==> src/rtl/revaluate_pkg.sv <==
// Shared definitions for the revaluate engine arbiter and the engine top.
//  - FSM state encodings of the arbiter (plain localparams so older code
//    that compares against raw codes keeps working).
//  - Default requester count and watchdog limit.
//  - Job status codes reported alongside a finished job.
//  - clog2 helper used to size select and watchdog counter widths.
package revaluate_pkg;

  localparam int NREQ_DEF    = 4;
  localparam int TIMEOUT_DEF = 1023;

  localparam logic [2:0] ST_IDLE   = 3'd0;
  localparam logic [2:0] ST_ARB    = 3'd1;
  localparam logic [2:0] ST_LAUNCH = 3'd2;
  localparam logic [2:0] ST_WAIT   = 3'd3;
  localparam logic [2:0] ST_DONE   = 3'd4;
  localparam logic [2:0] ST_ABORT  = 3'd5;

  typedef enum logic [0:0] {
    JOB_OK      = 1'b0,
    JOB_TIMEOUT = 1'b1
  } job_status_e;

  // Number of bits needed to encode 'value' distinct codes (0..value-1).
  function automatic int clog2(input int value);
    int res;
    int v;
    res = 0;
    v   = value - 1;
    while (v > 0) begin
      res = res + 1;
      v   = v >>> 1;
    end
    return res;
  endfunction

endpackage

==> src/rtl/revaluate_rr_pick.sv <==
// Rotating-priority requester pick (purely combinational).
// The search starts at ptr_i and wraps, so the requester just after the last
// owner has the highest priority.
// Ports:
//  req_i  in  NREQ  pending request levels
//  ptr_i  in  SELW  index with highest priority
//  gnt_o  out NREQ  one-hot winner (0 if nothing pending)
//  idx_o  out SELW  binary index of the winner (0 if nothing pending)
//  any_o  out 1     at least one request pending
module revaluate_rr_pick
  import revaluate_pkg::*;
#(
  parameter int NREQ = NREQ_DEF,
  parameter int SELW = clog2(NREQ)
) (
  input  logic [NREQ-1:0] req_i,
  input  logic [SELW-1:0] ptr_i,
  output logic [NREQ-1:0] gnt_o,
  output logic [SELW-1:0] idx_o,
  output logic            any_o
);

  function automatic logic [SELW-1:0] wrap_idx(input int base, input int off);
    int sum;
    sum = (base + off) % NREQ;
    return sum[SELW-1:0];
  endfunction

  logic [SELW-1:0] cand;
  logic            hit;

  // Walk the requesters from ptr_i upward with wrap; the first pending one wins.
  always_comb begin
    gnt_o = '0;
    idx_o = '0;
    any_o = 1'b0;
    cand  = '0;
    hit   = 1'b0;
    for (int i = 0; i < NREQ; i++) begin
      cand        = wrap_idx(int'(ptr_i), i);
      hit         = req_i[cand] & ~any_o;
      gnt_o[cand] = gnt_o[cand] | hit;
      idx_o       = hit ? cand : idx_o;
      any_o       = any_o | hit;
    end
  end

endmodule

==> src/rtl/revaluate_arbiter.sv <==
// Shares one revaluate engine among NREQ requesters.
// A pending requester is picked round-robin, the engine is launched with a
// single start pulse, and the owner gets a done pulse when the engine's
// result is valid, or an err pulse if the watchdog expires first.
// Ports:
//  clk          in   1     clock, rising edge
//  rst          in   1     asynchronous active-low reset
//  req          in   NREQ  request levels, held until done/err
//  gnt          out  NREQ  one-hot owner, 0 when no job is in flight
//  engSel       out  SELW  binary owner index for engine operand/result muxes
//  engStart     out  1     start pulse to the engine controller
//  engReady     in   1     engine controller idle
//  engOutReady  in   1     engine result-valid pulse
//  done         out  NREQ  one-cycle completion pulse to the owner
//  err          out  NREQ  one-cycle watchdog-abort pulse to the owner
//  busy         out  1     arbiter not idle
module revaluate_arbiter
  import revaluate_pkg::*;
#(
  parameter int NREQ    = NREQ_DEF,
  parameter int TIMEOUT = TIMEOUT_DEF,
  parameter int SELW    = clog2(NREQ),
  parameter int CNTW    = clog2(TIMEOUT + 1)
) (
  input  logic            clk,
  input  logic            rst,
  input  logic [NREQ-1:0] req,
  output logic [NREQ-1:0] gnt,
  output logic [SELW-1:0] engSel,
  output logic            engStart,
  input  logic            engReady,
  input  logic            engOutReady,
  output logic [NREQ-1:0] done,
  output logic [NREQ-1:0] err,
  output logic            busy
);

  logic [2:0]      state_q, state_d;
  logic [SELW-1:0] ptr_q, ptr_d;
  logic [CNTW-1:0] cnt_q, cnt_d;
  logic [NREQ-1:0] gnt_q, gnt_d;
  logic [SELW-1:0] sel_q, sel_d;
  // High during the first cycle after any state change; marks ABORT entry.
  logic            entry_q;

  logic [NREQ-1:0] pick_gnt;
  logic [SELW-1:0] pick_idx;
  logic            pick_any;
  logic [SELW-1:0] owner_inc;

  revaluate_rr_pick #(
    .NREQ (NREQ),
    .SELW (SELW)
  ) u_pick (
    .req_i (req),
    .ptr_i (ptr_q),
    .gnt_o (pick_gnt),
    .idx_o (pick_idx),
    .any_o (pick_any)
  );

  // Requester after the current owner, wrapping at NREQ.
  assign owner_inc = (sel_q == SELW'(NREQ - 1)) ? '0 : sel_q + SELW'(1);

  // Next-state logic for the job FSM and its side registers.
  always_comb begin
    state_d = state_q;
    ptr_d   = ptr_q;
    cnt_d   = cnt_q;
    gnt_d   = gnt_q;
    sel_d   = sel_q;
    case (state_q)
      ST_IDLE: begin
        if (|req) begin
          state_d = ST_ARB;
        end else begin
          state_d = ST_IDLE;
        end
      end
      ST_ARB: begin
        // A requester that withdrew before arbitration gets nothing.
        if (pick_any) begin
          state_d = ST_LAUNCH;
          gnt_d   = pick_gnt;
          sel_d   = pick_idx;
        end else begin
          state_d = ST_IDLE;
        end
      end
      ST_LAUNCH: begin
        if (engReady) begin
          state_d = ST_WAIT;
          cnt_d   = '0;
        end else begin
          state_d = ST_LAUNCH;
        end
      end
      ST_WAIT: begin
        // Saturating watchdog; a result in the last allowed cycle still wins.
        cnt_d = (cnt_q == CNTW'(TIMEOUT)) ? cnt_q : cnt_q + CNTW'(1);
        if (engOutReady) begin
          state_d = ST_DONE;
        end else if (cnt_q == CNTW'(TIMEOUT)) begin
          state_d = ST_ABORT;
        end else begin
          state_d = ST_WAIT;
        end
      end
      ST_DONE: begin
        ptr_d   = owner_inc;
        state_d = ST_IDLE;
        gnt_d   = '0;
        sel_d   = '0;
      end
      ST_ABORT: begin
        ptr_d = owner_inc;
        // Hold the grant until the engine has drained the aborted job.
        if (engReady) begin
          state_d = ST_IDLE;
          gnt_d   = '0;
          sel_d   = '0;
        end else begin
          state_d = ST_ABORT;
        end
      end
      default: begin
        state_d = ST_IDLE;
        gnt_d   = '0;
        sel_d   = '0;
      end
    endcase
  end

  // State and job-tracking registers; reset drops any job in flight.
  always_ff @(posedge clk or negedge rst) begin
    if (!rst) begin
      state_q <= ST_IDLE;
      ptr_q   <= '0;
      cnt_q   <= '0;
      gnt_q   <= '0;
      sel_q   <= '0;
      entry_q <= 1'b0;
    end else begin
      state_q <= state_d;
      ptr_q   <= ptr_d;
      cnt_q   <= cnt_d;
      gnt_q   <= gnt_d;
      sel_q   <= sel_d;
      entry_q <= (state_d != state_q);
    end
  end

  assign gnt      = gnt_q;
  assign engSel   = sel_q;
  // Start is only issued when the controller can sample it, so one pulse per job.
  assign engStart = (state_q == ST_LAUNCH) & engReady;
  assign done     = (state_q == ST_DONE) ? gnt_q : '0;
  assign err      = ((state_q == ST_ABORT) && entry_q) ? gnt_q : '0;
  assign busy     = (state_q != ST_IDLE);

endmodule
==> config.mk <==
export PLATFORM = ihp-sg13g2
export DESIGN_NAME = revaluate_arbiter
export DESIGN_NICKNAME = d
export VERILOG_FILES = /design/src/rtl/revaluate_pkg.sv /design/src/rtl/revaluate_rr_pick.sv /design/src/rtl/revaluate_arbiter.sv
export SDC_FILE = /design/constraint.sdc
export NUM_CORES = 1
export LEC_CHECK = 0
export ABC_AREA = 1
export BUFFER_PORTS_ARGS = -buffer_cell sg13g2_buf_2
export CAP_MARGIN = 30
export CORE_MARGIN = 24
export CORE_UTILIZATION = 50
export CTS_CLUSTER_DIAMETER = 200
export DETAILED_ROUTE_END_ITERATION = 6
export GPL_ROUTABILITY_DRIVEN = 0
export HOLD_SLACK_MARGIN = 0.08
export PLACE_DENSITY = 0.74
export RECOVER_POWER = 25
export SETUP_SLACK_MARGIN = 0.1
export SLEW_MARGIN = 25
export SYNTH_ARGS = -nofsm -noshare
export SYNTH_HDL_FRONTEND = slang
export SYNTH_SLANG_ARGS = --single-unit
==> constraint.sdc <==
create_clock -name clk -period 2.45 [get_ports clk]
set_clock_uncertainty 0.1 [all_clocks]
set_input_delay 0.3675 -clock clk [delete_from_list [all_inputs] [get_ports clk]]
set_output_delay 0.3675 -clock clk [all_outputs]
set_load 0.1 [all_outputs]
==> out/metrics.yaml, run 1 <==
setup_viol: 0
postCtsSetupRepairBufs: 0
grt_use_total: 0.0486
initial_core_util: 0.537
worstReg2RegStart: "ptr_q[0]$_DFFE_PN0P_"
setup_ws_ns: 0.794
regToRegSetupSlack_ns: 0.79
power_density_nw_per_um2: 587
worst_slew_pin_slew_ns: 0.250
cp_top_family: "simple AND/OR/NAND/NOR gates"
worstSetupStartpointType: "register"
cts.hold.buffers_added: 0
synth.area.top_cells: "dfrbpq_1, nand2_1, nand3_1"
synthTopCellsByCount: "nand2_1, nand3_1, inv_1"
reg2regPathDepth: 12
netlist_area_um2: 2660
cts-root-buf: "buf_4"
layout.nets: 269
drv_cap: 0
cp-startpoint: "ptr_q[0]$_DFFE_PN0P_"
die_w_um: 121
fmax_mhz: 604
critPathBufInv: 3
metal2_length_um: 2120
relSlewSlack: 0.900
crit_fanout: 8
h-tree-depth: 2
yosysMostFrequentCell: "nand2_1"
drc: 0
netlist_instances: 226
ys_seq_elements: 22
crit-reg2reg-capture: "engSel[1]$_DFFE_PN0P_"
fin_crit_ns: 1.66
drv_fanout: 0
cpMostUsedCell: "nand2_1"
finalPower_mw: 1.75
grt_pass1_wl_um: 8120
wl_per_cell_um: 18.3
taps: 0
rsz0062_at_grt: "no"
die_h_um: 121
die-area_um2: 14600
fin_crit_sh: 0.676
cp.required_ns: 2.42
yosys_warnings: 1
finalHoldViolCount: 0
routed_wirelength_um: 4770
grt-ovfl-total: 0
power_leakage_nw: 131
status: "complete, no violations"
cpPeakStageDelay_ns: 0.23
core_um2: 4960
crit_cells: 12
synth.distinct_cells: 17
setup_tns_ns: 0
area_growth_pct: 12.1
cp-end-kind: "register"
wl_metal3_um: 2590
path_cells: "buf_1, buf_1, nand2_1, nand2_1, inv_1, nand2_1, nand2_1, nor2_1, a21oi_1, nand3_1, nand2_1, nand2_1"
grt_pass1_vias: 1479
drive_above_1_share: 0.123
synth_flop_cell: "dfrbpq_1"
endpoint: "engSel[1]$_DFFE_PN0P_"
antenna_found_initial: 0
post-synth-top-area-cell: "dfrbpq_1"
io_pins: 24
post_dp_cell_area_um2: 2900
hold_slack_ns: 0.194
clk_latency_ns: 0.19
worstSetupPathType: "reg2reg"
n_antenna_cell: 0
syn_avg_cell_area_um2: 11.8
dp.final_hpwl_um: 3890
final_area_um2: 2990
seq_area_frac_synth: 0.405
worstHoldPathType: "reg2reg"
syn_nets: 234
synth_top_area_share: 0.405
post-place-ws_ns: 0.826
vias_per_cell: 5.58
cts_tree: "built"
metal4_length_um: 74
vias: 1457
cts_resized: 0
grt_max_degree: 9
path_clk_slew_ns: 0.04
clockBufferDepth: 2
io_buffers: 23
cts.sinks: 22
drt_first_iter_violations: 61
numCtsBuffers: 5
maxSlewViolCount: 0
arrival_ns: 1.63
slowest_stage: "dfrbpq_1"
rows: 18
drt-pass1-iter-count: 4
ant_nets: 0
ir_drop_uv: 7020
[power breakdown]
part	total, mW	switching, mW	internal [mW]
logic	0.817	0.584	0.233
clock network	0.156	0.0785	0.0776
registers	0.780	0.0781	0.702
total	1.75	0.741	1.01
[flip-flops by register name, indices dropped and copies added, names as in the netlist]
| signal | count |
|---|---|
| cnt_q | 10 |
| engSel | 2 |
| entry_q | 1 |
| gnt | 4 |
| ptr_q | 2 |
| state_q | 3 |
[worst min-delay path by stage]
stage               slack (ns)            startpoint                   end  cells past startpoint
floorplan                 0.17  cnt_q[6]$_DFFE_PN0P_  cnt_q[6]$_DFFE_PN0P_                      2
global placement          0.18  cnt_q[6]$_DFFE_PN0P_  cnt_q[6]$_DFFE_PN0P_                      2
detailed placement        0.19  cnt_q[2]$_DFFE_PN0P_  cnt_q[2]$_DFFE_PN0P_                      2
CTS                       0.20  cnt_q[2]$_DFFE_PN0P_  cnt_q[2]$_DFFE_PN0P_                      2
global route              0.22  cnt_q[7]$_DFFE_PN0P_  cnt_q[7]$_DFFE_PN0P_                      2
finish                    0.19  cnt_q[7]$_DFFE_PN0P_  cnt_q[7]$_DFFE_PN0P_                      2
[cell usage in the layout, fill, tap and decap left out, types with 5 or more instances in the layout]
master,n
o21ai_1,8
buf_1,8
nor2_1,26
dfrbpq_1,22
buf_4,5
a21oi_1,7
nand2b_1,7
nand2_1,68
buf_2,22
inv_1,38
nand3_1,37
[per-layer routing]
metal,share of wire,global-route usage
Metal3,0.54,0.0940
Metal5,0,0
Metal2,0.44,0.101
Metal4,0.016,0
[cell type report]
class / instances / area [um^2]
inverters: 36 / 196
clock buffers: 5 / 72.6
flip-flops and latches: 22 / 1080
fillers: 301 / 1980
repair buffers: 30 / 258
multi-input cells: 166 / 1370
clock inverters: 2 / 10.9
[kinds of logic after synthesis]
group,share of synthesized area
AOI/OAI and AO/OA,0.0552
xor gates and xnor gates,0.0109
buffers and inverters,0.0804
DFF,0.405
and+or+nand+nor,0.449
[stage by stage]
stage | utilization | std cells
finish | 0.602 | 261
CTS | 0.602 | 261
floorplan | - | 226
global route | 0.602 | 261
detailed placement | 0.585 | 254
global placement | 0.585 | 254
[worst register-to-register path, stage delays in order (launching register included)]
cell,delay (ns)
dfrbpq_1,0.23
buf_1,0.17
buf_1,0.18
nand2_1,0.11
nand2_1,0.11
inv_1,0.06
nand2_1,0.04
nand2_1,0.14
nor2_1,0.15
a21oi_1,0.10
nand3_1,0.06
nand2_1,0.05
nand2_1,0.04
(Power assumes the default switching activity.)
==> run 2, diff against run 1 <==
clock period = 1.55 ns   (was 2.45 ns; I/O delays follow)
==> out/metrics.yaml, run 2 (synthesis results as in run 1) <==
maxSlewViolCount: 0
fin_crit_sh: 0.885
arrival_ns: 1.35
power_leakage_nw: 121
final_area_um2: 3280
cpPeakStageDelay_ns: 0.20
antenna_found_initial: 0
cts.hold.buffers_added: 0
wl_metal3_um: 2480
top_register: "cnt_q"
crit_fanout: 6
cts.sinks: 22
critPathBufInv: 1
fillers: 274
grt_max_degree: 9
metal4_length_um: 73
dp.final_hpwl_um: 3960
path_clk_slew_ns: 0.05
cp_top_family: "simple AND/OR/NAND/NOR gates"
vias_per_cell: 5.48
endpoint: "cnt_q[7]$_DFFE_PN0P_"
power_density_nw_per_um2: 888
rows: 18
clockBufferDepth: 2
largest_reg_flops: 10
final_common_cell: "nand2_1"
area_growth_pct: 23.3
worstReg2RegStart: "cnt_q[0]$_DFFE_PN0P_"
metal2_usage: 0.119
mostFrequentLayoutCells: "nand2_1, nand3_1, inv_1"
slowest_stage: "dfrbpq_2"
reg2regPathDepth: 9
path_cells: "nand2_2, nor3_2, nand3_1, nor3_2, nand3_1, nand2_2, buf_2, nand3_1, nand2_1"
vias: 1524
wl_per_cell_um: 18.6
crit-reg2reg-capture: "cnt_q[7]$_DFFE_PN0P_"
cts-root-buf: "buf_4"
worstHoldPathType: "in2reg"
drt_first_iter_violations: 69
crit_cells: 9
routed_wirelength_um: 5180
grt_use_total: 0.0500
grt-ovfl-total: 0
n_antenna_cell: 0
relSlewSlack: 0.913
setup_tns_ns: 0
worstSetupPathType: "reg2reg"
finalPower_mw: 2.92
ant_nets: 0
die_w_um: 121
worstSetupStartpointType: "register"
cp-startpoint: "cnt_q[0]$_DFFE_PN0P_"
taps: 0
h-tree-depth: 2
cts_tree: "built"
fmax_mhz: 729
post_dp_cell_area_um2: 2950
drc: 0
metal2_length_um: 2630
cp.required_ns: 1.53
io_pins: 24
cp-end-kind: "register"
initial_core_util: 0.537
drive_above_1_share: 0.201
cpMostUsedCell: "nand3_1"
worst_slew_pin_slew_ns: 0.218
numCtsBuffers: 5
drv_cap: 0
metal3_usage: 0.0852
rsz0062_at_grt: "yes"
hp-start: "engReady"
layout.nets: 286
grt_busiest_layer: "Metal2"
clk_latency_ns: 0.19
fin_crit_ns: 1.37
die_h_um: 121
grtUsagemetal4: 0
setup_viol: 0
drt-pass1-iter-count: 4
regToRegSetupSlack_ns: 0.18
die-area_um2: 14600
grt_pass1_vias: 1490
ir_drop_uv: 11200
grt_pass1_wl_um: 8180
io_buffers: 23
finalHoldViolCount: 0
drv_fanout: 0
core_um2: 4960
status: "complete, no violations"
run 2: cell count changes in the layout (fill, tap and decap cells not counted), moves of 6 or more:
cell	change
nor2_1	-7
buf_2	-6
buf_1	+13
buf_8	+6
nor2_2	+7
run 2: how the worst min path moves through the flow:
stage                                      end  cells after the start
after global routing      state_q[2]$_DFF_PN0_                      3
after detailed placement  cnt_q[7]$_DFFE_PN0P_                      2
after global placement    cnt_q[7]$_DFFE_PN0P_                      2
final                     state_q[2]$_DFF_PN0_                      3
after CTS                 state_q[0]$_DFF_PN0_                      1
after floorplan           cnt_q[6]$_DFFE_PN0P_                      2
run 2: power breakdown:
group	internal, mW	switching [mW]	total [mW]
clock	0.123	0.129	0.252
combinational	0.447	0.975	1.42
sequential	1.12	0.122	1.24
total	1.69	1.23	2.92
run 2: worst register-to-register path, stage by stage, from the launching register on:
cell      delay (ns)
dfrbpq_2        0.20
nand2_2         0.07
nor3_2          0.10
nand3_1         0.15
nor3_2          0.13
nand3_1         0.17
nand2_2         0.11
buf_2           0.10
nand3_1         0.07
nand2_1         0.04
run 2: final cells by class:
cell class              count  area (um^2)  area share
multi-input cells         166         1420       0.431
flip-flops and latches     22         1090       0.331
repair buffers             47          497       0.151
inverters                  36          201      0.0613
clock buffers               5         72.6      0.0221
clock inverters             2         10.9     0.00331
run 2: per-layer routing:
layer   vias up  share of wire
Metal3       20           0.48
Metal2      671           0.51
Metal5        -              0
Metal1      833              -
Metal4        0          0.014
run 2: stage by stage:
| stage | std cells | utilization | setup WS, ns | hold slack [ns] |
|---|---|---|---|---|
| 6_report | 278 | 0.662 | 0.178 | 0.172 |
| 2_1_floorplan | 226 | - | 0.0283 | 0.170 |
| 4_1_cts | 267 | 0.628 | 0.0808 | 0.157 |
| 5_1_grt | 278 | 0.662 | 0.0571 | 0.187 |
| 3_3_place_gp | 259 | 0.594 | 0.171 | 0.182 |
| 3_5_place_dp | 259 | 0.594 | 0.151 | 0.186 |
run 2: what timing repair did:
action,CTS,global route
endpoints found under the setup margin,8,20
setup buffers,1,11
pin swaps,1,4
resized for setup,11,23
==> run 3, diff against run 2 <==
ABC_AREA = default   (was 1)
PLACE_DENSITY = 0.75   (was 0.74)
SKIP_CTS_REPAIR_TIMING = 1   (was default)
SLEW_MARGIN = default   (was 25)
==> out/metrics.yaml, run 3 <==
status: "complete, no violations"
drt-pass1-iter-count: 4
largest_reg_flops: 10
grt_pass1_wl_um: 7850
final_common_cell: "o21ai_1"
top_register: "cnt_q"
regArea_um2: 1080
worstSetupPathType: "reg2out"
wl_per_cell_um: 23.5
ant_nets: 0
numCtsBuffers: 5
swShare: 0.390
vias_per_cell: 6.28
synth.distinct_cells: 31
rows: 17
synth_top_area_share: 0.436
n_antenna_cell: 0
relSlewSlack: 0.874
netlist_area_um2: 2470
netlist_instances: 166
cp.required_ns: 1.22
seq_power_share: 0.498
path_clk_slew_ns: 0.05
power_leakage_nw: 119
fin_crit_ns: 1.36
cts-root-buf: "buf_4"
power_density_nw_per_um2: 867
synth.area.top_cells: "dfrbpq_1, o21ai_1, nand2_1"
fmax_mhz: 734
layout.nets: 210
die_h_um: 118
drv_cap: 0
post-route-util: 0.625
setup_tns_ns: 0
clockBufferDepth: 2
p_comb_frac: 0.400
worst_slew_pin_slew_ns: 0.315
drv_fanout: 0
fillers: 245
grt_max_degree: 9
die_w_um: 118
h-tree-depth: 2
rsz0062_at_grt: "no"
synthTopCellsByCount: "dfrbpq_1, o21ai_1, inv_1"
seq_area_frac_synth: 0.436
synth_flop_cell: "dfrbpq_1"
io_buffers: 23
p_clk_frac: 0.102
antenna_found_initial: 0
initial_core_util: 0.549
grt_pass1_vias: 1288
finalHoldViolCount: 0
ys_seq_elements: 22
area_growth_pct: 14.0
routed_wirelength_um: 4750
drc: 0
post-synth-top-area-cell: "dfrbpq_1"
cts_tree: "built"
internal_power_mw: 1.49
worstSetupStartpointType: "register"
clk_latency_ns: 0.19
fin_crit_sh: 0.879
taps: 0
crit_fanout: 8
arrival_ns: 1.03
cts.sinks: 22
hold_slack_ns: 0.169
worstHoldPathType: "in2reg"
maxSlewViolCount: 0
grt-ovfl-total: 0
mostFrequentLayoutCells: "o21ai_1, dfrbpq_1, inv_1"
core_um2: 4500
syn_avg_cell_area_um2: 14.9
switchingPower_uw: 951
io_pins: 24
drt_first_iter_violations: 67
drive_above_1_share: 0.183
setup_viol: 0
cp-end-kind: "output port"
syn_nets: 174
multiInputGateArea_um2: 1240
yosys_warnings: 1
dp.final_hpwl_um: 3780
die-area_um2: 14000
vias: 1269
ir_drop_uv: 5570
grt_use_total: 0.0489
run 3: cell types whose count changed after synthesis, sizes merged, moves of 4 or more:
cell	previous run	this run
nand2	70	14
nand3	37	2
inv	36	15
nor2	27	12
o21ai	8	22
a21o	0	8
and2	0	8
a22oi	1	5
nand4	0	4
nor3	4	8
or2	0	4
run 3: kinds of logic (layout without fill, tap and decap cells):
logic type / count (synthesis) / count (layout) / share of synthesized area
xor+xnor: 2 / 2 / 0.0117
simple gates: 72 / 72 / 0.270
mux: 3 / 3 / 0.0228
compound gates: 47 / 47 / 0.192
flops: 22 / 22 / 0.436
buf+inv: 20 / 56 / 0.0668
run 3: final timing paths:
path	start	depth (start not counted)	slack (ns)	end
min in group asynchronous	rst	1	0.29	ptr_q[1]$_DFFE_PN0P_
worst max-delay path	state_q[1]$_DFF_PN0_	4	0.19	done[2]
worst min-delay path	req[3]	3	0.17	gnt[3]$_DFFE_PN0P_
worst min register to register	cnt_q[8]$_DFFE_PN0P_	2	0.22	cnt_q[9]$_DFFE_PN0P_
max in group asynchronous	rst	2	0.74	cnt_q[8]$_DFFE_PN0P_
worst max register to register	cnt_q[0]$_DFFE_PN0P_	4	0.26	cnt_q[0]$_DFFE_PN0P_
run 3: worst max-delay path: stages (launching register included):
cell and delay (ns):
dfrbpq_1 0.25, nand2b_2 0.18, nor2_1 0.12, and2_1 0.12, buf_4 0.17
run 3: metal layers:
| metal | global-route usage | up-vias | wire length [um] |
|---|---|---|---|
| Metal1 | - | 669 | - |
| Metal2 | 0.120 | 588 | 2500 |
| Metal3 | 0.0799 | 12 | 2180 |
| Metal4 | 0 | 0 | 61 |
| Metal5 | 0 | - | 0 |
run 3: cell type report:
class	count	area share
clock buffer	5	0.0258
clock inverter	2	0.00387
inverter	15	0.0290
multi-input combinational	124	0.441
sequential	22	0.384
timing repair buffer	34	0.116
run 3: metrics by stage:
stage | power, mW | cell area (um^2) | setup WS [ns] | cells
3_3_place_gp | 2.14 | 2670 | 0.324 | 192
6_report | 2.44 | 2820 | 0.188 | 202
2_1_floorplan | 1.98 | 2490 | -0.168 | 166
4_1_cts | 2.43 | 2750 | 0.0692 | 199
3_5_place_dp | 2.18 | 2670 | 0.254 | 192
5_1_grt | 2.58 | 2820 | 0.102 | 202
run 3: power groups by stage:
stage | combinational (mW) | sequential, mW | clock [mW]
after global routing | 1.06 | 1.24 | 0.280
after detailed placement | 0.961 | 1.22 | 0
after floorplan | 0.596 | 1.39 | 0
after CTS | 0.963 | 1.21 | 0.254
final | 0.976 | 1.22 | 0.249
after global placement | 0.932 | 1.21 | 0
